`src/rtl/fp16_mul_arbiter_pkg.sv`:
```
// fp16_mul_pkg: shared fp16 constants and the multiplier tag type
package fp16_mul_pkg;
  localparam int FP16_W = 16;
  localparam logic [FP16_W-1:0] FP16_ONE = 16'h3C00;
  localparam logic [FP16_W-1:0] FP16_ZERO = 16'h0000;
  localparam int MUL_LAT_DEFAULT = 2;
  localparam int TAG_ID_W = 3;
  typedef struct packed {
    logic vld;
    logic [TAG_ID_W-1:0] id;
  } mul_tag_t;
endpackage

```
`src/rtl/fp16_mul_arbiter_rr_pick.sv`:
```
// rr_pick: combinational round-robin picker, first request at or after ptr wins
module rr_pick #(
  parameter int N = 4,
  parameter int IW = $clog2(N)
) (
  input  logic [N-1:0]  req,
  input  logic [IW-1:0] ptr,
  output logic [N-1:0]  gnt,
  output logic [IW-1:0] gnt_idx
);
  logic w_found;
  // scan from the farthest offset down so the nearest request to ptr is the last writer
  always_comb begin
    w_found = 1'b0;
    gnt_idx = '0;
    for (int k = N - 1; k >= 0; k--) begin
      if (req[(int'(ptr) + k) % N]) begin
        w_found = 1'b1;
        gnt_idx = IW'((int'(ptr) + k) % N);
      end
    end
    gnt = w_found ? (N'(1) << gnt_idx) : '0;
  end
endmodule

```
`src/rtl/fp16_mul_arbiter.sv`:
```
// fp16_mul_arbiter: round-robin sharing of one fixed-latency fp16 multiplier; optional MUL_ARB_STATS_EN counters
module fp16_mul_arbiter
  import fp16_mul_pkg::*;
#(
  parameter int N_REQ = 4,
  parameter int ID_W = 2,
  parameter int MUL_LAT = MUL_LAT_DEFAULT
) (
  input  logic                    clk,
  input  logic                    rst,
  input  logic                    issue_en,
  input  logic [N_REQ-1:0]        req_valid,
  input  logic [FP16_W*N_REQ-1:0] req_a,
  input  logic [FP16_W*N_REQ-1:0] req_b,
  output logic [N_REQ-1:0]        req_ready,
  output logic [N_REQ-1:0]        res_valid,
  output logic [FP16_W-1:0]       res_data,
  output logic                    busy,
  output logic [FP16_W-1:0]       mul_a,
  output logic [FP16_W-1:0]       mul_b,
  output logic                    mul_en,
`ifdef MUL_ARB_STATS_EN
  output logic [15:0]             stat_ops,
  output logic [15:0]             stat_conflicts,
`endif
  input  logic [FP16_W-1:0]       mul_out
);
  logic [ID_W-1:0]  r_rr_ptr;
  logic [ID_W-1:0]  w_idx;
  logic [N_REQ-1:0] w_gnt;
  logic             w_acc;
  logic             w_any_vld;
  mul_tag_t         r_tag [0:MUL_LAT];
  rr_pick #(.N(N_REQ), .IW(ID_W)) u_pick (
    .req(req_valid),
    .ptr(r_rr_ptr),
    .gnt(w_gnt),
    .gnt_idx(w_idx)
  );
  assign req_ready = (issue_en && !rst) ? w_gnt : '0;
  assign w_acc = |(req_ready & req_valid);
  // an op counts as outstanding until its res_valid cycle has ended
  always_comb begin
    w_any_vld = 1'b0;
    for (int k = 0; k <= MUL_LAT; k++) w_any_vld = w_any_vld | r_tag[k].vld;
    busy = w_any_vld | mul_en | (|res_valid);
  end
  // issue to the multiplier, shift the tag pipe, and capture mul_out when the head tag is valid
  always_ff @(posedge clk or posedge rst) begin
    if (rst) begin
      r_rr_ptr <= '0;
      mul_en <= 1'b0;
      mul_a <= FP16_ZERO;
      mul_b <= FP16_ZERO;
      res_valid <= '0;
      res_data <= FP16_ZERO;
      for (int k = 0; k <= MUL_LAT; k++) r_tag[k] <= '0;
    end else begin
      mul_en <= w_acc;
      if (w_acc) begin
        mul_a <= req_a[FP16_W*w_idx +: FP16_W];
        mul_b <= req_b[FP16_W*w_idx +: FP16_W];
        r_rr_ptr <= (w_idx == ID_W'(N_REQ - 1)) ? '0 : w_idx + 1'b1;
      end
      r_tag[0] <= {w_acc, TAG_ID_W'(w_idx)};
      for (int k = 1; k <= MUL_LAT; k++) r_tag[k] <= r_tag[k-1];
      res_valid <= r_tag[MUL_LAT].vld ? (N_REQ'(1) << r_tag[MUL_LAT].id) : '0;
      if (r_tag[MUL_LAT].vld) res_data <= mul_out;
    end
  end
`ifdef MUL_ARB_STATS_EN
  logic w_conflict;
  assign w_conflict = issue_en && ((req_valid & (req_valid - 1'b1)) != '0);
  // accept count wraps, contention count saturates
  always_ff @(posedge clk or posedge rst) begin
    if (rst) begin
      stat_ops <= '0;
      stat_conflicts <= '0;
    end else begin
      if (w_acc) stat_ops <= stat_ops + 1'b1;
      if (w_conflict && stat_conflicts != 16'hFFFF) stat_conflicts <= stat_conflicts + 1'b1;
    end
  end
`endif
endmodule

```
`config.mk`:
```
export PLATFORM = asap7
export DESIGN_NAME = fp16_mul_arbiter
export DESIGN_NICKNAME = d
export VERILOG_FILES = /design/src/rtl/fp16_mul_arbiter_pkg.sv /design/src/rtl/fp16_mul_arbiter_rr_pick.sv /design/src/rtl/fp16_mul_arbiter.sv
export SDC_FILE = /design/constraint.sdc
export NUM_CORES = 1
export LEC_CHECK = 0
export ABC_AREA = 1
export ABC_CLOCK_PERIOD_IN_PS = 1885
export BUFFER_PORTS_ARGS = -buffer_cell BUFx4_ASAP7_75t_R
export CAP_MARGIN = 10
export CORE_UTILIZATION = 56
export CORNER = BC
export CTS_BUF_LIST = BUFx4_ASAP7_75t_R BUFx8_ASAP7_75t_R
export DETAILED_ROUTE_END_ITERATION = 7
export GPL_ROUTABILITY_DRIVEN = 0
export PLACE_DENSITY = 0.95
export SLEW_MARGIN = 20
export SYNTH_ARGS = -nofsm -noshare
export SYNTH_HDL_FRONTEND = slang
export SYNTH_SLANG_ARGS = --single-unit
```
`constraint.sdc`:
```
# times in ps, capacitances in fF
create_clock -name clk -period 1885 [get_ports clk]
set_input_delay 565.5 -clock clk [delete_from_list [all_inputs] [get_ports clk]]
set_output_delay 565.5 -clock clk [all_outputs]
set_load 0.5 [all_outputs]
```
* After elaboration in Yosys (flattened, before gate mapping) *
Cells that the tools add are included.

operators by class
  $add $sub $neg = 4
  magnitude comparators = 4
  equal/unequal tests = 1
  shift operators = 4
  muxes and demuxes = 23
  bitwise operators = 8
  reduce and logical (&&, ||, !) cells = 7

operators with widths
  cell                   number
  $shiftx A64 B7 Y16     2
  $lt A3 B4 Y1 const B   3
  $mux W4                3
  $mux W1                11
  $mux W2                5
  $bmux W1 S2            4
  $reduce_or A4 Y1       2
  $shl A1 B2 Y4 const A  2
  $reduce_or A2 Y1       3
  $add A2 B1 Y2 const B  2
  $add A2 B2 Y2 const B  2
  $and A4 B4 Y4          1
  $or A1 B1 Y1           4
  $and A1 B1 Y1 const A  3
  $lt A2 B3 Y1 const B   1
  $eq A2 B2 Y1 const B   1
  $logic_and A1 B1 Y1    1
  $logic_not A1 Y1       1

word-level totals
  bits in registers = 63
  output and inout bits = 58

* Longest topological paths before layout *
Gate-level depths: netlist of run 1.

  depth in word-level cells = 15
  depth in mapped cells = 13
  depth with buffers taken out = 12

* By module *
From an unflattened synthesis of run 1, not the netlist that was laid out.

second synthesis, totals
  cell total of the unflattened synthesis = 552
  area, all modules = 74.562 um2

modules (own cells, without submodules)
  module            times used  cells an instance  area each (um2)  seq. area each (um2)
  fp16_mul_arbiter  1           493                68.176           23.882
  rr_pick           1           59                 6.386            0.000

* Worst setup path after synthesis of run 1 *
Ideal clock, no wire load.

  path kind = input to output
  from = input rst
  to = output req_ready[0]
  data arrival time = 816.3 ps
  required time = 1319.5 ps
  slack = 503.2 ps
  stages = 5
  cells stage by stage = INVx1 > AND3x1 > BUFx2 > BUFx3 > AND3x1

between the ends
  cells in the longest elaborated chain, start to end = 3

ends and longest elaborated chain
  what                        RTL line                text
  start: declaration          fp16_mul_arbiter.sv:10  input logic rst,
  $logic_not A1 Y1 (no line)  --
  $logic_and A1 B1 Y1         fp16_mul_arbiter.sv:40  assign req_ready = (issue_en && !rst) ? w_gnt : '0;
  $mux W4                     fp16_mul_arbiter.sv:40
  end: declaration            fp16_mul_arbiter.sv:15  output logic [N_REQ-1:0] req_ready,

No other way between the ends.

* Final worst setup path of run 1 *
  from = input req_valid[0]
  to = output req_ready[3]

between the ends
  cells in the longest elaborated chain, start to end = 10

ends and longest elaborated chain
  what                                        RTL line                        text
  start: declaration                          fp16_mul_arbiter.sv:12          input logic [N_REQ-1:0] req_valid,
  $bmux W1 S2                                 fp16_mul_arbiter_rr_pick.sv:17  if (req[(int'(ptr) + k) % N]) begin
  $mux W1 (not written as such) (2 in a row)  fp16_mul_arbiter_rr_pick.sv:17
  $mux W2 (4 in a row)                        fp16_mul_arbiter_rr_pick.sv:17
  $shl A1 B2 Y4                               fp16_mul_arbiter_rr_pick.sv:22  gnt = w_found ? (N'(1) << gnt_idx) : '0;
  $mux W4 *                                   fp16_mul_arbiter_rr_pick.sv:22
  $mux W4 *                                   fp16_mul_arbiter.sv:40

Every way passes the cells marked *; elsewhere a longest branch is shown, timed or not. The select of a mux whose other input is x is not followed.

==> results of run 1 <==
-- power breakdown --
group          leakage [nW]  internal [W]  switching, W
combinational          39.7      0.000141      0.000222
clock                  1.11     0.0000152     0.0000189
sequential             7.23     0.0000755     0.0000114
total                  48.1      0.000231      0.000253
-- cells in the mapped netlist (6+ instances only) --
cell | n | area share [%]
OAI21x1 | 114 | 19
AOI21x1 | 89 | 15
INVx1 | 89 | 5.6
NOR2x1 | 81 | 10
DFFASRHQNx1 | 63 | 34
NAND2x1 | 40 | 5.0
AO21x1 | 18 | 2.3
BUFx2 | 18 | 1.9
BUFx3 | 12 | 1.5
AND3x1 | 7 | 0.88
BUFx4f | 6 | 1.0
-- routing by layer --
layer  vias to the layer above  GRT usage [%]
M1                        2212              -
M2                        3080           26.1
M3                         479           24.4
M4                         129           4.43
M5                           0           5.23
M6                           0              0
M7                           -              0
-- layout by cell type, fill, tap and decap left out, types with 3 or more instances in the layout --
master and count:
AOI21x1 89, AND4x1 3, BUFx4 217, DFFASRHQNx1 63, AND3x1 7, NOR2x1 80, TIEHIx1 63, INVx3 3
INVx1 88, OAI21x1 114, AO21x1 18, BUFx3 5, INVx2 5, NAND2x2 3, NOR2x2 3, AND2x2 3
NAND2x1 40
-- through the flow --
step / std cells / power (W) / area, sq um
after floorplan: 620 / 0.000384 / 72.4
after global placement: 876 / 0.000441 / 93.1
after detailed placement: 876 / 0.000448 / 93.1
after CTS: 892 / 0.000482 / 94.6
after global routing: 892 / 0.000502 / 94.6
final: 892 / 0.000484 / 94.6
-- worst max path at each step --
stage / from / end / slack [ps]
6_report: req_valid[0] / req_ready[3] / 422
5_1_grt: req_valid[0] / req_ready[3] / 407
4_1_cts: req_valid[0] / req_ready[3] / 423
3_5_place_dp: req_valid[0] / req_ready[3] / 424
3_3_place_gp: req_valid[0] / req_ready[3] / 433
2_1_floorplan: rst / req_ready[0] / 503
-- final cells by class --
type / instances / area share, %
multi-input cells: 364 / 40.6
flip-flops and latches: 63 / 25.2
repair buffers: 213 / 22.9
inverters: 91 / 4.25
tie cells: 63 / 2.91
well taps: 82 / 2.53
clock buffers: 10 / 1.16
clock inverters: 6 / 0.447
-- cells by family (layout without fill, tap and decap cells) --
logic type	after synthesis	after routing	synth area share [%]
buffers and inverters	130	320	10.8
XOR/XNOR	2	2	0.502
flip-flops	63	63	34.2
AO/OA/AOI/OAI	221	221	36.2
AND/OR/NAND/NOR	141	141	18.2
other	1	63	0.0627
-- state kept, by name, summed over array words and instances, names as in the netlist --
name,flops
mul_a,16
mul_b,16
res_data,16
r_tag,9
res_valid,4
r_rr_ptr,2
-- worst max-delay path: stages --
cell and delay, ps:
BUFx4 17, INVx1 8, NOR2x1 12, NOR2x1 15, AND2x2 21, NOR2x1 13
INVx1 13, NOR2x2 86, NOR2x1 51, NOR2x1 44, AND3x1 27, BUFx4 19
==> reports/qor.yml, run 1 <==
max_slew_margin_pct: 28.2
setup-tns-final_ps: 0
preCtsSetupSlack_ps: 424
clock_latency_ps: 46
rsz0062_at_grt: "no"
grt_pass1_wl_mm: 2.77
status: "finished clean"
rows: 41
die_w_um: 13.2
post-route-min-period_ps: 1463
postCtsSetupRepairBufs: 0
cts_tree: "done"
area_growth_pct: 35.6
slew_viol_final: 0
post-dp-hpwl_mm: 1.36
yosysWarnings: 1
drc: 0
m2Wirelength_um: 553
cts.clk_slew.worst_paths_ps: 17
hold_path.class: "reg2reg"
powerDensity_nw_per_um2: 5120
wl_m3_um: 832
ant_nets: 0
initial_utilization_pct: 56.6
nets: 956
max_freq_mhz: 683
r2r_slack_ps: 1438
r2r-start: "r_rr_ptr[0]$_DFFE_PP0P_"
hold_start: "r_tag[5]$_DFF_PP0_"
htree_num_levels: 3
drt-total-wl_mm: 1.72
critPathKind: "in2out"
cts_resized: 0
via_count: 5900
cp-end-kind: "primary output"
syn-cell-area_sq_um: 69.7
path_max_fanout: 48
hold_viol_final: 0
top_layer_used: "M5"
postLayoutCoreUtil_pct: 76.8
die-area_sq_um: 173
ios: 209
drt-initial-drc-count: 80
viasPerCell: 6.61
grt_max_degree: 68
ys.flop_type: "DFFASRHQNx1"
clock-sinks: 63
ir_drop_mv: 4.03
ys_async_sr_fraction_pct: 100
wl_per_cell_um: 1.92
worst_setup_path_start_kind: "input pin"
cts_buffers: 9
yosysUniqueCellTypes: 21
fin_skew_ps: 3.00
nFillCells: 614
reg2reg_depth: 12
critPathArrivalTime_ps: 898
cts_buffer_depth: 2
yosysSeqAreaShare_pct: 34.2
clockRootBuffer: "BUFx4"
setup_viol: 0
coreArea_sq_um: 123
wl_m4_um: 216
synth_cells: 558
portBuffers: 208
multi_input_area_sq_um: 38.4
drv_cap: 0
synth_seq_cells: 63
worst_slew_pin_slew_ps: 230
track_usage_pct: 12.2
syn_area_per_cell_sq_um: 0.125
drive_above_1_share_pct: 29.8
first_pass_iters: 3
whs_endpoint: "r_tag[1]$_DFF_PP0_"
timing.final.ws_setup_ps: 422
r2r_end: "mul_a[8]$_DFFE_PP0P_"
diodes: 0
cts_hold_buf: 0
dieHeight_um: 13.2
p_leak_nw: 48.1
hold_ws_ps: 29.1
cp.required_ps: 1320
grt_pass1_vias: 5805
holdPathStages: 1
seq_area_sq_um: 23.9
timing.final.crit_share_pct: 77.6
overflow: 0
Power figures use the tool's default switching activity.
==> run 2, diff against run 1 <==
--- a/config.mk
+++ b/config.mk
@@ -5,16 +5,16 @@
 export SDC_FILE = /design/constraint.sdc
 export NUM_CORES = 1
 export LEC_CHECK = 0
-export ABC_AREA = 1
-export ABC_CLOCK_PERIOD_IN_PS = 1885
+export ABC_AREA = 0
+export ABC_CLOCK_PERIOD_IN_PS = 1510
 export BUFFER_PORTS_ARGS = -buffer_cell BUFx4_ASAP7_75t_R
 export CAP_MARGIN = 10
-export CORE_UTILIZATION = 56
+export CORE_UTILIZATION = 51
 export CORNER = BC
 export CTS_BUF_LIST = BUFx4_ASAP7_75t_R BUFx8_ASAP7_75t_R
 export DETAILED_ROUTE_END_ITERATION = 7
 export GPL_ROUTABILITY_DRIVEN = 0
-export PLACE_DENSITY = 0.95
+export PLACE_DENSITY = 0.93
 export SLEW_MARGIN = 20
 export SYNTH_ARGS = -nofsm -noshare
 export SYNTH_HDL_FRONTEND = slang
==> constraint.sdc (replaced) <==
# times in ps, capacitances in fF
create_clock -name clk -period 1510 [get_ports clk]
set_input_delay 453 -clock clk [delete_from_list [all_inputs] [get_ports clk]]
set_output_delay 453 -clock clk [all_outputs]
set_load 0.5 [all_outputs]
==> run 2 against run 1 <==
Effect of this change:
- clock skew grew 0.46 ps
- die area down 0.79%
- via count decreased by 7.9%
- clock power up 21%
- synthesized area fell by 9.8%
- critical path type unchanged
- total power fell by 53%
- sequential share of layout area increased by 2.2 points
- cell count fell by 15%
- final area fell by 8.0%
- synthesized cell count decreased by 23%
- core utilization fell by 4.0 points
==> reports/qor.yml, run 2 <==
cp.required_ps: 1057
critPathKind: "in2out"
m2Wirelength_um: 449
synth_compound_area_share_pct: 42.9
numPlacedInstances: 739
ys_top_cells_by_area: "DFFASRHQNx1 38%, OA31x2 14%, OA211x2 6.3%"
area_growth_pct: 38.4
ys.flop_type: "DFFASRHQNx1"
die-area_sq_um: 172
p_leak_nw: 44.4
synth_fa_ha_area_share_pct: 0
synthSimpleGateAreaFrac_pct: 8.04
hold_viol_final: 0
path_max_fanout: 64
layout_commonest_cell: "BUFx4"
ant_nets: 0
track_usage_pct: 12.0
drv_cap: 0
wl_m4_um: 286
syn_area_per_cell_sq_um: 0.147
timing.final.crit_share_pct: 84.8
setup-tns-final_ps: 0
synth_top_area_share_pct: 38.0
crit_family: "buffers and inverters"
crit_slowest_cell: "NAND2x1"
synth_seq_cells: 63
initial_utilization_pct: 52.6
diodes: 0
grt_max_degree: 65
cpPeakStageDelay_ps: 82
grt_pass1_wl_mm: 2.58
clockRootBuffer: "BUFx4"
post-dp-hpwl_mm: 1.29
synth_most_common_cell: "INVx1"
final_cell_mix: "218 x BUFx4, 69 x INVx1, 63 x DFFASRHQNx1, 63 x TIEHIx1, 40 x OA31x2"
synth_cells: 429
synth_common_cells: "70 x INVx1, 63 x DFFASRHQNx1, 40 x OA31x2"
yosysWarnings: 1
slew_viol_final: 0
viasPerCell: 7.20
yosysSeqAreaShare_pct: 38.0
yosysUniqueCellTypes: 27
clock-sinks: 63
drc: 0
synth_top_area_cell: "DFFASRHQNx1"
rows: 40
synth_comb_area_leader: "compound AO/OA/AOI/OAI gates"
worst_setup_path_start_kind: "input pin"
via_count: 5436
ys_async_sr_fraction_pct: 100
status: "finished clean"
cp-end-kind: "primary output"
coreArea_sq_um: 120
portBuffers: 208
critPathArrivalTime_ps: 828
rsz0062_at_grt: "no"
nets: 821
clock_latency_ps: 47
first_pass_iters: 5
worst_slew_pin_slew_ps: 234
overflow: 0
cts_resized: 0
post-route-min-period_ps: 1281
wl_per_cell_um: 2.20
drive_above_1_share_pct: 60.0
cts_tree: "done"
die_w_um: 13.1
synth-xor-area-share_pct: 0
syn-cell-area_sq_um: 62.9
cts_hold_buf: 0
drt-initial-drc-count: 131
ios: 209
hold_path.class: "reg2reg"
crit_buf_inv: 4
wl_m3_um: 796
grt_pass1_vias: 5348
crit_chain: "BUFx4 -> INVx2 -> AND2x2 -> NAND2x1 -> INVx2 -> AND3x1 -> BUFx4"
setup_viol: 0
instances_no_fill: 755
cts_buffers: 9
drt-total-wl_mm: 1.66
postCtsSetupRepairBufs: 0
max_slew_margin_pct: 26.9
dieHeight_um: 13.1
ir_drop_mv: 1.63
powerDensity_nw_per_um2: 2630
fin_skew_ps: 3.46
cts.clk_slew.worst_paths_ps: 16
top_layer_used: "M5"
max_freq_mhz: 781
htree_num_levels: 3
largestRegisters: "mul_a (16), mul_b (16), res_data (16)"
cts_buffer_depth: 2
[run 2: cell types whose count changed after synthesis, sizes merged, moves of 9 or more]
cell / previous run / this run
AND2: 3 / 30
AO221: 0 / 26
AOI21: 89 / 0
INV: 91 / 73
NAND2: 43 / 4
NOR2: 83 / 1
OA21: 0 / 38
OA211: 0 / 34
OA22: 0 / 24
OA31: 0 / 40
OAI21: 114 / 1
OR2: 0 / 9
[run 2: final timing paths]
path | from | to | slack, ps | cells after the start
min | r_tag[4]$_DFF_PP0_ | r_tag[0]$_DFF_PP0_ | 29 | 1
max | rst | req_ready[0] | 229 | 7
max reg2reg | r_rr_ptr[1]$_DFFE_PP0P_ | mul_b[14]$_DFFE_PP0P_ | 1191 | 5
max in group asynchronous | rst | mul_a[12]$_DFFE_PP0P_ | 1009 | 2
min in group asynchronous | rst | res_data[2]$_DFFE_PP0P_ | 449 | 2
min reg2reg | r_tag[4]$_DFF_PP0_ | r_tag[0]$_DFF_PP0_ | 29 | 1
[run 2: logic make-up (layout without fill, tap and decap cells)]
group	count (synthesis)	in the layout
AND/OR/NAND/NOR	57	57
flip-flops	63	63
buffers and inverters	114	298
AO/OA/AOI/OAI	194	194
other	1	63
[run 2: area by class of cell]
class	instances	area (sq um)
inverters	73	3.28
repair buffers	209	21.3
fillers	554	32.5
clock inverters	6	0.437
clock buffers	10	1.02
flip-flops and latches	63	23.9
multi-input cells	251	32.0
well taps	80	2.33
tie cells	63	2.76
[run 2: per-layer routing]
layer	GRT usage, %	vias up
M5	5.82	0
M7	0	-
M2	23.9	2742
M1	-	1972
M3	24.4	574
M6	0	0
M4	4.88	148
[run 2: stage by stage]
| step | power, W | utilization [%] | setup slack [ps] | area, sq um | hold WS [ps] |
|---|---|---|---|---|---|
| floorplan | 0.000152 | - | 354 | 65.6 | 30.8 |
| global placement | 0.000187 | 71.6 | 263 | 85.6 | 30.9 |
| detailed placement | 0.000189 | 71.6 | 256 | 85.6 | 31.3 |
| CTS | 0.000229 | 72.8 | 256 | 87.1 | 29.3 |
| global route | 0.000237 | 72.8 | 214 | 87.1 | 30.5 |
| finish | 0.000229 | 72.8 | 229 | 87.1 | 29.0 |
[run 2: power breakdown]
| part | switching (W) | total (W) | internal, W |
|---|---|---|---|
| clock network | 0.0000236 | 0.0000412 | 0.0000176 |
| logic | 0.0000439 | 0.000111 | 0.0000676 |
| registers | 0.00000569 | 0.0000762 | 0.0000705 |
==> run 3, diff against run 2 <==
--- a/config.mk
+++ b/config.mk
@@ -6,15 +6,15 @@
 export NUM_CORES = 1
 export LEC_CHECK = 0
 export ABC_AREA = 0
-export ABC_CLOCK_PERIOD_IN_PS = 1510
+export ABC_CLOCK_PERIOD_IN_PS = 1050
 export BUFFER_PORTS_ARGS = -buffer_cell BUFx4_ASAP7_75t_R
 export CAP_MARGIN = 10
-export CORE_UTILIZATION = 51
+export CORE_UTILIZATION = 46
 export CORNER = BC
 export CTS_BUF_LIST = BUFx4_ASAP7_75t_R BUFx8_ASAP7_75t_R
 export DETAILED_ROUTE_END_ITERATION = 7
 export GPL_ROUTABILITY_DRIVEN = 0
-export PLACE_DENSITY = 0.93
+export PLACE_DENSITY = 0.89
 export SLEW_MARGIN = 20
 export SYNTH_ARGS = -nofsm -noshare
 export SYNTH_HDL_FRONTEND = slang
==> constraint.sdc (replaced) <==
# times in ps, capacitances in fF
create_clock -name clk -period 1050 [get_ports clk]
set_input_delay 315 -clock clk [delete_from_list [all_inputs] [get_ports clk]]
set_output_delay 315 -clock clk [all_outputs]
set_load 0.5 [all_outputs]
==> run 3 against run 2 <==
Effect of this change:
- cell count is 1.3% higher
- critical path type unchanged
- first-iteration DRC count shrank 0.76%
- critical path depth unchanged
- clock skew down 0.080 ps
==> reports/qor.yml, run 3 (same netlist as run 2, synthesis figures left out) <==
r2r-start: "r_rr_ptr[1]$_DFFE_PP0P_"
nFillCells: 659
grt_max_degree: 64
drt-initial-drc-count: 130
gr-max-usage-layer: "M2"
overflow: 0
track_usage_pct: 10.9
portBuffers: 208
p_switching_w: 0.000106
ir_drop_mv: 1.32
clock_latency_ps: 46
final_area_sq_um: 87.7
max_slew_margin_pct: 44.4
rsz0062_at_grt: "no"
die_w_um: 13.7
fin_skew_ps: 3.38
postPlaceCellArea_sq_um: 86.1
worst_setup_path_start_kind: "input pin"
cts_buffers: 9
cts_buffer_depth: 2
layout_commonest_cell: "BUFx4"
internal-power_w: 0.000228
hold_ws_ps: 28.9
holdPathStages: 1
grt_pass1_wl_mm: 2.65
crit_path_start: "req_valid[2]"
via_count: 5475
nets: 825
htree_num_levels: 3
r2r_slack_ps: 748
area_growth_pct: 39.4
hold_viol_final: 0
multi_input_area_sq_um: 32.0
post-route-min-period_ps: 838
slew_viol_final: 0
clock_power_share_pct: 19.0
timing.final.crit_share_pct: 79.8
critPathKind: "in2out"
postCtsSetupRepairBufs: 0
grt_use_m3_pct: 21.1
initial_utilization_pct: 46.5
wl_per_cell_um: 2.21
viasPerCell: 7.16
dieHeight_um: 13.7
cts_tree: "done"
max_freq_mhz: 1190
largestRegisters: "mul_a (16), mul_b (16), res_data (16)"
powerDensity_nw_per_um2: 3810
hold_start: "r_tag[4]$_DFF_PP0_"
use_m2_pct: 22.2
coreArea_sq_um: 135
cts_resized: 0
postLayoutCoreUtil_pct: 64.8
reg2reg_depth: 6
worst_slew_pin_slew_ps: 178
setup_viol: 0
hold_path.class: "reg2reg"
ant_nets: 0
final_cell_mix: "218 x BUFx4, 69 x INVx1, 63 x DFFASRHQNx1, 63 x TIEHIx1, 40 x OA31x2"
status: "finished clean"
post-dp-hpwl_mm: 1.30
die-area_sq_um: 188
drive_above_1_share_pct: 60.2
cts_hold_buf: 0
grt_pass1_vias: 5253
critPathArrivalTime_ps: 523
setup-tns-final_ps: 0
drt-total-wl_mm: 1.69
p_leak_nw: 44.8
rows: 43
m4_usage_pct: 5.81
seqPwrFrac_pct: 32.7
pwr-share-comb_pct: 48.3
drc: 0
whs_endpoint: "r_tag[0]$_DFF_PP0_"
cts.clk_slew.worst_paths_ps: 16
r2r_end: "mul_b[14]$_DFFE_PP0P_"
ios: 209
cp.required_ps: 735
first_pass_iters: 4
path_max_fanout: 37
cp-end-kind: "primary output"
switching_share_pct: 31.8
diodes: 0
clock-sinks: 63
clockRootBuffer: "BUFx4"
seq_area_sq_um: 23.9
drv_cap: 0
==> run 3: cell types whose count changed in the layout (fill, tap and decap cells not counted), sizes merged <==
cell	previous run	this run
INV	79	78
BUF	219	224
==> run 3: stage by stage <==
stage | worst slack, ps | total power [W] | cells
2_1_floorplan | 170 | 0.000219 | 491
4_1_cts | 219 | 0.000334 | 765
6_report | 212 | 0.000334 | 765
3_5_place_dp | 220 | 0.000272 | 749
3_3_place_gp | 222 | 0.000269 | 749
5_1_grt | 205 | 0.000344 | 765
==> run 3: worst max-delay path, cell delays in order <==
cell	delay [ps]
BUFx4	22
OR4x1	29
NAND2x1	8
BUFx3	34
INVx2	56
AND3x1	23
BUFx4	19
==> run 3: layout make-up <==
class / count / area share (%)
inverter: 73 / 3.74
clock inverter: 5 / 0.449
sequential: 63 / 27.2
tie: 63 / 3.14
tap: 86 / 2.86
timing repair buffer: 213 / 24.7
clock buffer: 11 / 1.36
multi-input combinational: 251 / 36.5
==> run 3: how the worst max path moves through the flow <==
stage	slack, ps	to
floorplan	170	req_ready[0]
global placement	222	req_ready[0]
detailed placement	220	req_ready[0]
CTS	219	req_ready[0]
global route	205	req_ready[0]
finish	212	req_ready[0]
==> run 3: per-layer routing <==
layer	share of wire (%)	vias to the layer above	routed length [um]
M6	0	0	0
M5	6.2	0	105
M1	-	1980	-
M7	0	-	0
M4	16	125	270
M3	47	560	794
M2	31	2810	524
==> run 3: power by group through the flow <==
stage	Sequential (W)	Clock, W	Combinational (W)
2_1_floorplan	0.000109	0	0.000109
3_3_place_gp	0.000111	0	0.000158
3_5_place_dp	0.000111	0	0.000160
4_1_cts	0.000109	0.0000642	0.000161
5_1_grt	0.000110	0.0000669	0.000167
6_report	0.000109	0.0000636	0.000161
